**config.mk**
```make
export PLATFORM = ihp-sg13g2
export DESIGN_NAME = ss_scan_driver
export DESIGN_NICKNAME = d
export VERILOG_FILES = /design/src/rtl/ss_pkg.sv /design/src/rtl/ss_frame_buf.sv /design/src/rtl/ss_scan_driver.sv
export SDC_FILE = /design/constraint.sdc
export NUM_CORES = 1
export LEC_CHECK = 0
export BUFFER_PORTS_ARGS = -buffer_cell sg13g2_buf_4
export CAP_MARGIN = 0
export CORE_AREA = 18 18 126 129
export CTS_BUF_LIST = sg13g2_buf_4 sg13g2_buf_8 sg13g2_buf_16
export CTS_CLUSTER_SIZE = 8
export DETAILED_ROUTE_END_ITERATION = 10
export DIE_AREA = 0 0 144 147
export GPL_TIMING_DRIVEN = 0
export HOLD_SLACK_MARGIN = 0.12
export PLACE_DENSITY = 0.52
export SKIP_CTS_REPAIR_TIMING = 1
export SYNTH_ARGS = -nofsm -noshare
export SYNTH_HDL_FRONTEND = slang
export SYNTH_SLANG_ARGS = --single-unit
```
**constraint.sdc**
```tcl
create_clock -name clk -period 1 [get_ports clk]
set_clock_uncertainty 0.15 [all_clocks]
set_input_delay 0.1 -clock clk [delete_from_list [all_inputs] [get_ports clk]]
set_output_delay 0.1 -clock clk [all_outputs]
set_load 0.01 [all_outputs]
```
**src/rtl/ss_pkg.sv**
```systemverilog
// Shared types for the seven-segment scan path.
package ss_pkg;
  localparam int SEG_W = 7;
  typedef logic [SEG_W-1:0] seg_t;
  localparam seg_t SEG_BLANK = '0;
  typedef enum logic {SHOW, BLANK} scan_state_e;
endpackage

```
**src/rtl/ss_frame_buf.sv**
```systemverilog
// Pending/display double buffer behind a valid/ready slave port.
module ss_frame_buf #(
  parameter int N_DIGITS = 2,
  parameter int SEG_W    = 7
) (
  input  logic                             clk,
  input  logic                             rstn,
  input  logic                             s_valid,
  output logic                             s_ready,
  input  logic [N_DIGITS-1:0][SEG_W-1:0]   s_data,
  input  logic                             commit,
  output logic [N_DIGITS-1:0][SEG_W-1:0]   disp
);
  logic [N_DIGITS-1:0][SEG_W-1:0] pend;
  logic pend_full, pend_full_nxt, xfer;

  // A transfer on the commit edge only happens with pend empty, so it lands
  // in pend and waits for the next boundary.
  always_comb begin
    xfer          = s_valid && s_ready;
    pend_full_nxt = pend_full;
    if (commit) pend_full_nxt = 1'b0;
    if (xfer)   pend_full_nxt = 1'b1;
  end

  always_ff @(posedge clk) begin
    if (!rstn) begin
      pend      <= '0;
      disp      <= '0;
      pend_full <= 1'b0;
      s_ready   <= 1'b0;
    end else begin
      pend_full <= pend_full_nxt;
      s_ready   <= !pend_full_nxt;
      if (xfer)                pend <= s_data;
      if (commit && pend_full) disp <= pend;
    end
  end
endmodule

```
**src/rtl/ss_scan_driver.sv**
```systemverilog
// Time-multiplexed common-anode driver: dwell/blank scan FSM over a
// double-buffered frame, with registered, polarity-mapped outputs.
module ss_scan_driver
  import ss_pkg::*;
#(
  parameter int N_DIGITS       = 2,
  parameter int SEG_W          = ss_pkg::SEG_W,
  parameter int DWELL_CYCLES   = 4,
  parameter int BLANK_CYCLES   = 1,
  parameter int SEG_ACTIVE_LOW = 1,
  parameter int AN_ACTIVE_LOW  = 1
) (
  input  logic                           clk,
  input  logic                           rstn,
  input  logic                           s_valid,
  output logic                           s_ready,
  input  logic [N_DIGITS-1:0][SEG_W-1:0] s_data,
  output logic [SEG_W-1:0]               seg,
  output logic [N_DIGITS-1:0]            an,
  output logic                           frame_start
);
  localparam int CMAX = (DWELL_CYCLES > BLANK_CYCLES) ?
                        ((DWELL_CYCLES > 2) ? DWELL_CYCLES : 2) :
                        ((BLANK_CYCLES > 2) ? BLANK_CYCLES : 2);
  localparam int CW = $clog2(CMAX);
  localparam int IW = $clog2((N_DIGITS > 2) ? N_DIGITS : 2);
  localparam logic [SEG_W-1:0]    SEG_OFF = (SEG_ACTIVE_LOW != 0) ? {SEG_W{1'b1}} : {SEG_W{1'b0}};
  localparam logic [N_DIGITS-1:0] AN_OFF  = (AN_ACTIVE_LOW != 0) ? {N_DIGITS{1'b1}} : {N_DIGITS{1'b0}};

  scan_state_e state, state_nxt;
  logic [CW-1:0] cnt, cnt_nxt;
  logic [IW-1:0] idx, idx_nxt;
  logic advance, commit, last_idx;
  logic [N_DIGITS-1:0][SEG_W-1:0] disp;
  logic [SEG_W-1:0]    seg_lit;
  logic [N_DIGITS-1:0] an_sel;

  ss_frame_buf #(.N_DIGITS(N_DIGITS), .SEG_W(SEG_W)) u_buf (
    .clk    (clk),
    .rstn   (rstn),
    .s_valid(s_valid),
    .s_ready(s_ready),
    .s_data (s_data),
    .commit (commit),
    .disp   (disp)
  );

  always_comb begin
    state_nxt = state;
    cnt_nxt   = cnt + CW'(1);
    idx_nxt   = idx;
    advance   = 1'b0;
    last_idx  = (idx == IW'(N_DIGITS - 1));
    case (state)
      SHOW: if (cnt == CW'(DWELL_CYCLES - 1)) begin
        cnt_nxt = '0;
        if (BLANK_CYCLES > 0) state_nxt = BLANK;
        else                  advance   = 1'b1;
      end
      BLANK: if (cnt == CW'(BLANK_CYCLES - 1)) begin
        cnt_nxt   = '0;
        state_nxt = SHOW;
        advance   = 1'b1;
      end
      default: state_nxt = SHOW;
    endcase
    if (advance) idx_nxt = last_idx ? '0 : idx + IW'(1);
    // Wrapping the digit index is the frame boundary.
    commit = advance && last_idx;
  end

  always_comb begin
    seg_lit = SEG_BLANK;
    an_sel  = '0;
    if (state == SHOW) begin
      seg_lit     = disp[idx];
      an_sel[idx] = 1'b1;
    end
  end

  always_ff @(posedge clk) begin
    if (!rstn) begin
      state       <= SHOW;
      cnt         <= '0;
      idx         <= '0;
      seg         <= SEG_OFF;
      an          <= AN_OFF;
      frame_start <= 1'b0;
    end else begin
      state       <= state_nxt;
      cnt         <= cnt_nxt;
      idx         <= idx_nxt;
      seg         <= seg_lit ^ SEG_OFF;
      an          <= an_sel ^ AN_OFF;
      frame_start <= (state == SHOW) && (idx == '0) && (cnt == '0);
    end
  end
endmodule

```
# Word-level counts from Yosys, hierarchy flattened
# Cells that the tools add are included.
[totals]
out_inout_bits = 11
wordCells = 46
regBits = 44
in_bits = 17
[classes]
eq_ne = 1
n_lt_le_gt_ge = 2
n_reduce_logical = 8
muxes = 17
addsub = 2
n_bitwise = 4
[ops]
columns = ["cell", "count"]
rows = [
  ["$mux W7", 3],
  ["$mux W1", 8],
  ["$not A7 Y7", 1],
  ["$logic_and A1 B1 Y1", 6],
  ["$mux W2", 3],
  ["$pmux W2 S2", 1],
  ["$add A2 B1 Y2 const B", 1],
  ["$eq A2 B2 Y1 const B", 1],
  ["$logic_not A2 Y1", 1],
  ["$lt A1 B2 Y1 const B", 1],
  ["$not A1 Y1", 2],
  ["$not A2 Y2", 1],
  ["$pmux W1 S2", 1],
  ["$add A1 B1 Y1 const B", 1],
  ["$demux W1 S1", 1],
  ["$ge A1 B1 Y1 const B", 1],
  ["$logic_not A1 Y1", 1],
]

# Logic depth before layout (Yosys ltp)
# Gate-level depths: netlist (run 1).
[logic_depth]
ltp_word = 7
mapped_depth = 4
mapped_depth_nobuf = 4

# Cells and area by module
# A second synthesis (run 1) with hierarchy kept.
[unflattened]
hier_cells = 185
area_unflattened_um2 = 3839.3
[modules_own_cells]
columns = ["module", "area_per_inst_um2", "cells_per_inst", "instances", "seq_area_each_um2"]
rows = [
  ["ss_frame_buf", 2770.6, 137, 1, 1469.7],
  ["ss_scan_driver", 1068.7, 48, 1, 685.8],
]

# Least setup slack after synthesis (run 1)
# Ideal clock, no wire load.
[synth_path]
path_type = "flip-flop to flip-flop"
from = "register cnt[0]"
to = "register u_buf.disp[10] (netlist name)"
setup_slack_ns = -0.129
arrival_ns = 0.857
required_time_ns = 0.728
n_path_buf = 1
stages_incl_launch_ff = 5
path_cell_list = "dfrbpq_1 -> or2_2 -> nor3_2 -> buf_8 -> mux2_1"
[synth_via]
elab_chain_len = 5
[synth_rtl]
columns = ["element", "line_no", "text"]
rows = [
  ["start: declaration", "ss_scan_driver.sv:31", "logic [CW-1:0] cnt, cnt_nxt;"],
  ["start signal: assignment", "ss_scan_driver.sv:91", "cnt <= cnt_nxt;"],
  ["$logic_not A2 Y1", "ss_scan_driver.sv:60", "BLANK: if (cnt == CW'(BLANK_CYCLES - 1)) begin"],
  ["$mux W1", "ss_scan_driver.sv:60", ""],
  ["$mux W1", "ss_scan_driver.sv:54", "case (state)"],
  ["$logic_and A1 B1 Y1", "ss_scan_driver.sv:69", "commit = advance && last_idx;"],
  ["$logic_and A1 B1 Y1", "ss_frame_buf.sv:36", "if (commit && pend_full) disp <= pend;"],
  ["end signal: assignment", "ss_frame_buf.sv:36", ""],
  ["end: declaration", "ss_frame_buf.sv:12", "output logic [N_DIGITS-1:0][SEG_W-1:0] disp"],
]
# Every way passes these cells.
# A chain may end at the register's enable or synchronous reset.

# Final worst setup path (run 1)
[layout_path]
from = "register cnt[0]"
to = "register u_buf.disp[7] (netlist name)"
# The elaborated chain is that of the path after synthesis.

==> flow_metrics.tcl, run 1 <==
set metrics [dict create \
    power_per_cell_area_nw_per_um2 702.2 \
    grt_overflow 0 \
    num_rows 29 \
    grt_antenna_before_repair 0 \
    synth_ff_type "dfrbpq_1" \
    leakage_uw 0.4580 \
    grt_start_max_net_pins 9 \
    boundaryPins 28 \
    cpPeakStageDelay_ns 0.20 \
    core_area_sq_um 11790 \
    clock_sinks 44 \
    root_buffer "buf_4" \
    worstPathArrival_ns 1.12 \
    design_area_sq_um 4866 \
    syn_area_per_cell_sq_um 20.03 \
    numCtsBuffers 9 \
    drt_wl_total_um 5678 \
    most-common-layout-cells "44 x tiehi, 42 x dfrbpq_1, 38 x buf_4" \
    grt_pass1_vias 1480 \
    metal2Wirelength_um 3017 \
    status "finished with violations" \
    finalNetCount 310 \
    postPlaceCellArea_sq_um 4197 \
    wl_metal4_um 98 \
    hold_viol_final 0 \
    grt_pass1_wl_um 8935 \
    clock_path_buffers 2 \
    yosysSeqAreaShare_pct 62.93 \
    worst_pin_slew_ns 0.1780 \
    die_h_um 147 \
    firstDrtPassIters 4 \
    initial_core_util_pct 29.06 \
    cts_max_level 3 \
    netlist.top_cell.by_area "dfrbpq_1" \
    slew_headroom_pct 92.90 \
    end_kind "register" \
    netlist_area_sq_um 3426 \
    min_period_ns 1.152 \
    finalCritPeriodShare_pct 115.2 \
    peakVddDrop_mv 4.031 \
    metal3_wirelength_um 2562 \
    die_w_um 144 \
    gp_congestion 0.4886 \
    start_kind "register" \
    drive_gt1_share_pct 18.12 \
    worstHoldPathType "in -> reg" \
    synth_cell_types 23 \
    syn_inst 171 \
    violations "negative setup slack" \
    cp_num_buf_inv 2 \
    r2r_slack_ns -0.15 \
    drtIter0Drc 70 \
    drv_fanout 0 \
    rsz0062_at_grt "yes" \
    grt_usage_pct 3.938 \
    hpwl_um 4235 \
    cap_violations 0 \
    finalSetupViolCount 23 \
    portBuffers 27 \
    final.setup.worst_slack_ns -0.1516 \
    dieArea_sq_um 21170 \
    nWellTaps 0 \
    synth-seq-cells 44 \
    insertedDiodeCount 0 \
    critPathRequiredTime_ns 0.96 \
    fill_cells 745 \
    final_common_cell "tiehi" \
    vias 1453 \
    avgRoutedWirePerCell_um 19.05 \
    insertion_delay_ns 0.23 \
    routed.top_layer "Metal4" \
    critical_path.cell_chain "or2_2 > nor3_2 > buf_8 > buf_16 > mux2_1" \
    viasPerCell 4.876 \
    worst_path_max_delay_cell "dfrbpq_2" \
    antenna_left 0 \
    yosys_warnings 1 \
    drv_slew 0 \
    cpLargestDelayFamily "simple AND/OR/NAND/NOR gates" \
    drcViolationCount 0 \
    path_clk_slew_ns 0.05 \
    max_freq_mhz 868.4 \
    power.total_uw 3417 \
    synthToLayoutAreaGrowth_pct 42.06 \
    synth.area.top_cells "dfrbpq_1 63%, and2_1 7.9%, mux2_1 7.4%, a21oi_1 4.5%, nand3_1 3.7%" \
    cts_tree "done" \
    crit_path_max_fanout 8 \
    worstSetupPathType "reg -> reg" \
    synth_top_area_share_pct 62.93 \
]
==> sequential cells by signal, indices dropped and copies added (netlist names) <==
register / count
an: 2
cnt: 2
frame_start: 1
idx: 1
seg: 7
state: 1
u_buf.disp: 14
u_buf.pend: 14
u_buf.pend_full: 1
u_buf.s_ready: 1
==> final cells by class <==
| class | instances | area (sq um) | area share [%] |
|---|---|---|---|
| tie | 44 | 319.3 | 6.562 |
| clock buffer | 9 | 130.6 | 2.685 |
| timing repair buffer | 69 | 959.8 | 19.72 |
| sequential | 44 | 2159 | 44.37 |
| multi-input combinational | 113 | 1161 | 23.86 |
| buffer | 8 | 76.20 | 1.566 |
| clock inverter | 7 | 38.10 | 0.7830 |
| inverter | 4 | 21.77 | 0.4474 |
==> final timing paths <==
check	start	endpoint	cells past startpoint
max reg2reg	cnt[0]$_SDFF_PN0_	u_buf.disp[7]$_SDFFE_PN0P_	5
min	rstn	frame_start$_SDFF_PN0_	6
min reg2reg	u_buf.disp[7]$_SDFFE_PN0P_	seg[0]$_SDFF_PN1_	1
max	cnt[0]$_SDFF_PN0_	u_buf.disp[7]$_SDFFE_PN0P_	5
==> tightest hold or removal path, cell delays in order <==
cell	delay (ns)
buf_4	0.06
nor2b_1	0.07
nor2b_2	0.09
buf_8	0.08
inv_1	0.04
nor2_1	0.03
==> routing by layer <==
layer | GRT usage (%) | vias up
Metal1 | - | 817
Metal2 | 10.03 | 622
Metal3 | 6.236 | 14
Metal4 | 0 | 0
Metal5 | 0 | -
==> cells by family after synthesis <==
family	share of synthesized area [%]
buf+inv	3.072
other cells	0.2119
simple gates	18.70
compound gates	7.249
mux	7.416
xor+xnor	0.4238
flops	62.93
==> cell usage after synthesis, drive strengths merged (2+ instances only) <==
master and n:
a21oi 17, a22oi 7, and2 30, buf 9, dfrbpq 44, inv 4
mux2 14, nand2 18, nand3 14, nor2 3, nor2b 2, o21ai 2
==> report_power, final <==
group          internal [uW]  switching, uW  total [uW]
combinational            142            112         254
sequential              2390           21.2        2410
clock                    352            398         750
==> per-stage QoR <==
| step | utilization (%) | TNS (ns) | hold slack, ns | instances | worst slack [ns] |
|---|---|---|---|---|---|
| final | 41.29 | -2.551 | 0.1166 | 298 | -0.1516 |
| after global routing | 41.29 | -3.778 | 0.1197 | 298 | -0.2139 |
| after CTS | 37.04 | -6.304 | -0.1252 | 266 | -0.4720 |
| after detailed placement | 35.61 | -9.014 | 0.1134 | 250 | -0.4550 |
| after global placement | 35.05 | -3.557 | 0.1048 | 241 | -0.1867 |
| after floorplan | - | -0.8819 | 0.05930 | 214 | -0.08819 |
Note: power is estimated with default switching activity, not from simulation.
==> run 2, diff against run 1 <==
Settings changed: CORE_AREA 18 18 126 129 to 18 18 133 136, DIE_AREA 0 0 144 147 to 0 0 151 154, PLACE_DENSITY 0.52 to 0.51, RECOVER_POWER set to 25, SYNTH_HIERARCHICAL set to 1.
==> flow_metrics.tcl, run 2 <==
set metrics [dict create \
    status "finished with violations" \
    violations "negative setup slack" \
    core_area_sq_um 13010 \
    clock_sinks 44 \
    reg_top3 "u_buf/disp: 14 flops, u_buf/pend: 14 flops, seg: 7 flops" \
    gp_congestion 0.4825 \
    worstSetupPathType "reg -> reg" \
    drt_wl_total_um 6597 \
    synthMuxAreaShare_pct 3.781 \
    grt_pass1_vias 1543 \
    start_kind "register" \
    regArea_sq_um 2163 \
    synth_ff_type "dfrbpq_1" \
    synth-seq-cells 44 \
    synthToLayoutAreaGrowth_pct 40.08 \
    boundaryPins 28 \
    path_clk_slew_ns 0.04 \
    cts_max_level 3 \
    worstHoldPathType "reg -> reg" \
    root_buffer "buf_4" \
    peakVddDrop_mv 8.692 \
    syn_inst 185 \
    power.total_uw 3508 \
    multiInputGateArea_sq_um 1243 \
    hpwl_um 4799 \
    drive_gt1_share_pct 27.53 \
    leakage_uw 0.5140 \
    num_rows 30 \
    min_period_ns 1.154 \
    avgRoutedWirePerCell_um 20.88 \
    synth_top_area_share_pct 56.14 \
    insertedDiodeCount 0 \
    slew_headroom_pct 92.98 \
    synth_cell_types 23 \
    die_h_um 154 \
    grt_start_max_net_pins 9 \
    nWellTaps 0 \
    finalNetCount 328 \
    synth_compound_area_share_pct 7.325 \
    numCtsBuffers 9 \
    cap_violations 0 \
    postPlaceCellArea_sq_um 4654 \
    worst_path_most_repeated_cell "buf_16" \
    netlist_area_sq_um 3839 \
    crit_path_max_fanout 8 \
    fill_cells 812 \
    design_area_sq_um 5378 \
    synth.area.top_cells "dfrbpq_1 56%, nand4_1 7.9%, o21ai_1 6.9%, buf_16 5.9%, nand2_2 5.1%" \
    final_common_cell "tiehi" \
    vias 1549 \
    grt_overflow 0 \
    antenna_left 0 \
    worst_path_max_delay_cell "dfrbpq_2" \
    fin_hold_ws_ns 0.1296 \
    setup_tns_ns -2.964 \
    clock_path_buffers 2 \
    syn_area_per_cell_sq_um 20.75 \
    grt_usage_pct 3.877 \
    insertion_delay_ns 0.23 \
    drv_slew 0 \
    grt_antenna_before_repair 0 \
    grt_pass1_wl_um 9684 \
    portBuffers 27 \
    initial_core_util_pct 29.51 \
    worst_pin_slew_ns 0.1760 \
    synth_comb_area_leader "simple AND/OR/NAND/NOR gates" \
    drv_fanout 0 \
    yosysSeqAreaShare_pct 56.14 \
    yosys_warnings 4 \
    firstDrtPassIters 4 \
    finalCritPeriodShare_pct 115.4 \
    post-place-ws_ns -0.5493 \
    max_freq_mhz 866.5 \
    most-common-layout-cells "44 x tiehi, 40 x dfrbpq_1, 37 x buf_4" \
    hold_viol_final 0 \
    netlist.top_cell.by_area "dfrbpq_1" \
    viasPerCell 4.902 \
    final.setup.worst_slack_ns -0.1541 \
    critPathRequiredTime_ns 0.96 \
    cts_tree "done" \
    synthXorXnorAreaFrac_pct 0.3781 \
    routed.top_layer "Metal4" \
    metal2Wirelength_um 3593 \
    drtIter0Drc 49 \
    power_per_cell_area_nw_per_um2 652.3 \
    synthSimpleGateAreaFrac_pct 20.79 \
    metal3_wirelength_um 2914 \
    finalSetupViolCount 25 \
    synth_most_common_cell "dfrbpq_1" \
    die_w_um 151 \
    dieArea_sq_um 23250 \
    worstPathArrival_ns 1.12 \
    synthTopCellsByCount "44 x dfrbpq_1, 29 x o21ai_1, 28 x nand4_1" \
    cpPeakStageDelay_ns 0.22 \
    drcViolationCount 0 \
    wl_metal4_um 89 \
    critical_path.cell_chain "buf_16 > and3_2 > and2_1 > buf_8 > buf_16 > buf_16 > o21ai_1" \
    rsz0062_at_grt "yes" \
    end_kind "register" \
]
[run 2: metrics by stage]
stage	utilization [%]	cells
after floorplan	-	227
after global placement	34.99	254
after detailed placement	35.77	268
after CTS	37.07	284
after global routing	41.34	316
final	41.34	316
[run 2: path summary, 6_finish.rpt]
path	startpoint	endpoint	slack [ns]	cells past startpoint
worst max-delay path	idx$_SDFFE_PN0P_	u_buf/disp[10]$_SDFFE_PN0P_	-0.15	7
worst min-delay path	cnt[1]$_SDFF_PN0_	frame_start$_SDFF_PN0_	0.13	1
worst max register to register	idx$_SDFFE_PN0P_	u_buf/disp[10]$_SDFFE_PN0P_	-0.15	7
worst min register to register	cnt[1]$_SDFF_PN0_	frame_start$_SDFF_PN0_	0.13	1
[run 2: power by group]
group / internal [uW] / switching, uW
clock: 352 / 411
combinational: 191 / 133
sequential: 2400 / 25.3
total: 2940 / 569
[run 2: cell type report]
class	instances	area share (%)
Sequential cell	44	40.22
Clock inverter	7	0.7085
Timing Repair Buffer	74	19.60
Inverter	2	0.2024
Tie cell	44	5.938
Multi-Input combinational cell	121	23.11
Clock buffer	9	2.429
Buffer	15	7.794
[run 2: cells by family (layout without fill, tap and decap cells)]
family | after synthesis | count (layout)
muxes | 8 | 8
xor gates and xnor gates | 1 | 1
AOI/OAI and AO/OA | 31 | 31
other | 2 | 44
buffers and inverters | 18 | 107
DFF | 44 | 44
and+or+nand+nor | 81 | 81
[run 2: critical path, delay by kind of cell (launching register included)]
kind | cells | cell delay [ns]
buffers and inverters | 4 | 0.32
DFF | 1 | 0.22
AOI/OAI and AO/OA | 1 | 0.06
and+or+nand+nor | 2 | 0.31
[run 2: metal layers]
layer   global-route usage [%]  up-vias
Metal1                       -      903
Metal2                   9.131      628
Metal3                   6.596       18
Metal4                       0        0
Metal5                       0        -
==> run 3, diff against run 2 <==
Settings changed: SETUP_SLACK_MARGIN set to 0.15.
==> flow_metrics.tcl, run 3 (same netlist as run 2, synthesis figures left out) <==
set metrics [dict create \
    status "finished with violations" \
    violations "negative setup slack" \
    r2r_slack_ns -0.17 \
    peakVddDrop_mv 7.352 \
    hold_viol_final 0 \
    worst_pin_slew_ns 0.1861 \
    clock_path_buffers 2 \
    insertedDiodeCount 0 \
    boundaryPins 28 \
    drive_gt1_share_pct 27.95 \
    end_kind "register" \
    grt_antenna_before_repair 0 \
    reg_top3 "u_buf/disp: 14 flops, u_buf/pend: 14 flops, seg: 7 flops" \
    core_area_sq_um 13010 \
    drcViolationCount 0 \
    firstDrtPassIters 4 \
    finalCritPeriodShare_pct 116.8 \
    crit_path_max_fanout 8 \
    finalNetCount 334 \
    die_h_um 154 \
    grt_overflow 0 \
    worstPathArrival_ns 1.13 \
    drv_fanout 0 \
    vias 1604 \
    max_freq_mhz 856.1 \
    antenna_left 0 \
    min_period_ns 1.168 \
    nWellTaps 0 \
    min_to "idx$_SDFFE_PN0P_" \
    gp_congestion 0.4738 \
    power_per_cell_area_nw_per_um2 632.8 \
    viasPerCell 4.981 \
    portBuffers 27 \
    worstSetupPathType "reg -> reg" \
    final.setup.worst_slack_ns -0.1681 \
    dieArea_sq_um 23250 \
    numCtsBuffers 9 \
    num_rows 30 \
    synthToLayoutAreaGrowth_pct 46.46 \
    critPathRequiredTime_ns 0.96 \
    path_clk_slew_ns 0.05 \
    drv_slew 0 \
    root_buffer "buf_4" \
    cap_violations 0 \
    rr_startpoint "idx$_SDFFE_PN0P_" \
    drt_wl_total_um 6596 \
    slew_headroom_pct 92.58 \
    leakage_uw 0.5069 \
    finalSetupViolCount 24 \
    final_common_cell "tiehi" \
    hold_depth 3 \
    avgRoutedWirePerCell_um 20.48 \
    power.total_uw 3558 \
    drtIter0Drc 66 \
    grt_start_max_net_pins 11 \
    clock_sinks 44 \
    initial_core_util_pct 29.51 \
    hpwl_um 4658 \
    worstHoldPathType "in -> reg" \
    grt_pass1_vias 1538 \
    grt_pass1_wl_um 9388 \
    cts_max_level 3 \
    insertion_delay_ns 0.23 \
    post-place-ws_ns -0.5501 \
    most-common-layout-cells "44 x tiehi, 39 x dfrbpq_1, 32 x buf_4" \
    rsz0062_at_grt "yes" \
    grt_usage_pct 3.748 \
    hp-start "rstn" \
    cts_tree "done" \
    timing.rr.end "u_buf/disp[7]$_SDFFE_PN0P_" \
    die_w_um 151 \
    ff2ff_path_depth 8 \
    start_kind "register" \
]
-- run 3: area by class of cell --
| class | count | area (sq um) |
|---|---|---|
| clock inverter | 7 | 38.10 |
| buffer | 16 | 479.0 |
| tie | 44 | 319.3 |
| fill | 789 | 7386 |
| clock buffer | 9 | 130.6 |
| timing repair buffer | 79 | 1237 |
| sequential | 44 | 2165 |
| inverter | 2 | 10.89 |
| multi-input combinational | 121 | 1243 |
-- run 3: power by group --
part / internal [uW] / switching [uW]
registers: 2400 / 28.5
logic: 238 / 142
clock network: 352 / 400
total: 2990 / 571
-- run 3: through the flow --
stage                     TNS (ns)  cells  util [%]  hold WS, ns  area [sq um]
after floorplan            -0.1636    227         -      0.05025          4160
after global placement      -1.648    254     34.99       0.1178          4552
after detailed placement    -9.657    265     35.61       0.1190          4632
after CTS                   -8.328    281     36.90      -0.1345          4801
after global routing        -4.747    322     43.22      0.05692          5623
final                       -3.183    322     43.22      0.07084          5623
-- run 3: per-layer routing --
layer,share of wire [%],wire (um),GRT usage [%]
Metal5,0,0,0
Metal3,43,2859,6.147
Metal2,56,3670,9.112
Metal4,0.99,65,0
-- run 3: how the worst max path moves through the flow --
| stage | slack [ns] | endpoint | start | cells past startpoint |
|---|---|---|---|---|
| final | -0.17 | u_buf/disp[7]$_SDFFE_PN0P_ | idx$_SDFFE_PN0P_ | 8 |
| after global placement | -0.16 | u_buf/disp[8]$_SDFFE_PN0P_ | idx$_SDFFE_PN0P_ | 5 |
| after CTS | -0.58 | u_buf/disp[7]$_SDFFE_PN0P_ | idx$_SDFFE_PN0P_ | 8 |
| after global routing | -0.23 | u_buf/disp[12]$_SDFFE_PN0P_ | idx$_SDFFE_PN0P_ | 8 |
| after detailed placement | -0.55 | u_buf/disp[11]$_SDFFE_PN0P_ | idx$_SDFFE_PN0P_ | 8 |
| after floorplan | -0.02 | u_buf/disp[3]$_SDFFE_PN0P_ | idx$_SDFFE_PN0P_ | 6 |
-- run 3: worst max-delay path: stages (launching register included) --
cell      delay (ns)
dfrbpq_2        0.20
buf_8           0.07
buf_16          0.06
and3_2          0.17
and2_1          0.12
buf_8           0.08
buf_16          0.07
buf_16          0.07
o21ai_1         0.05
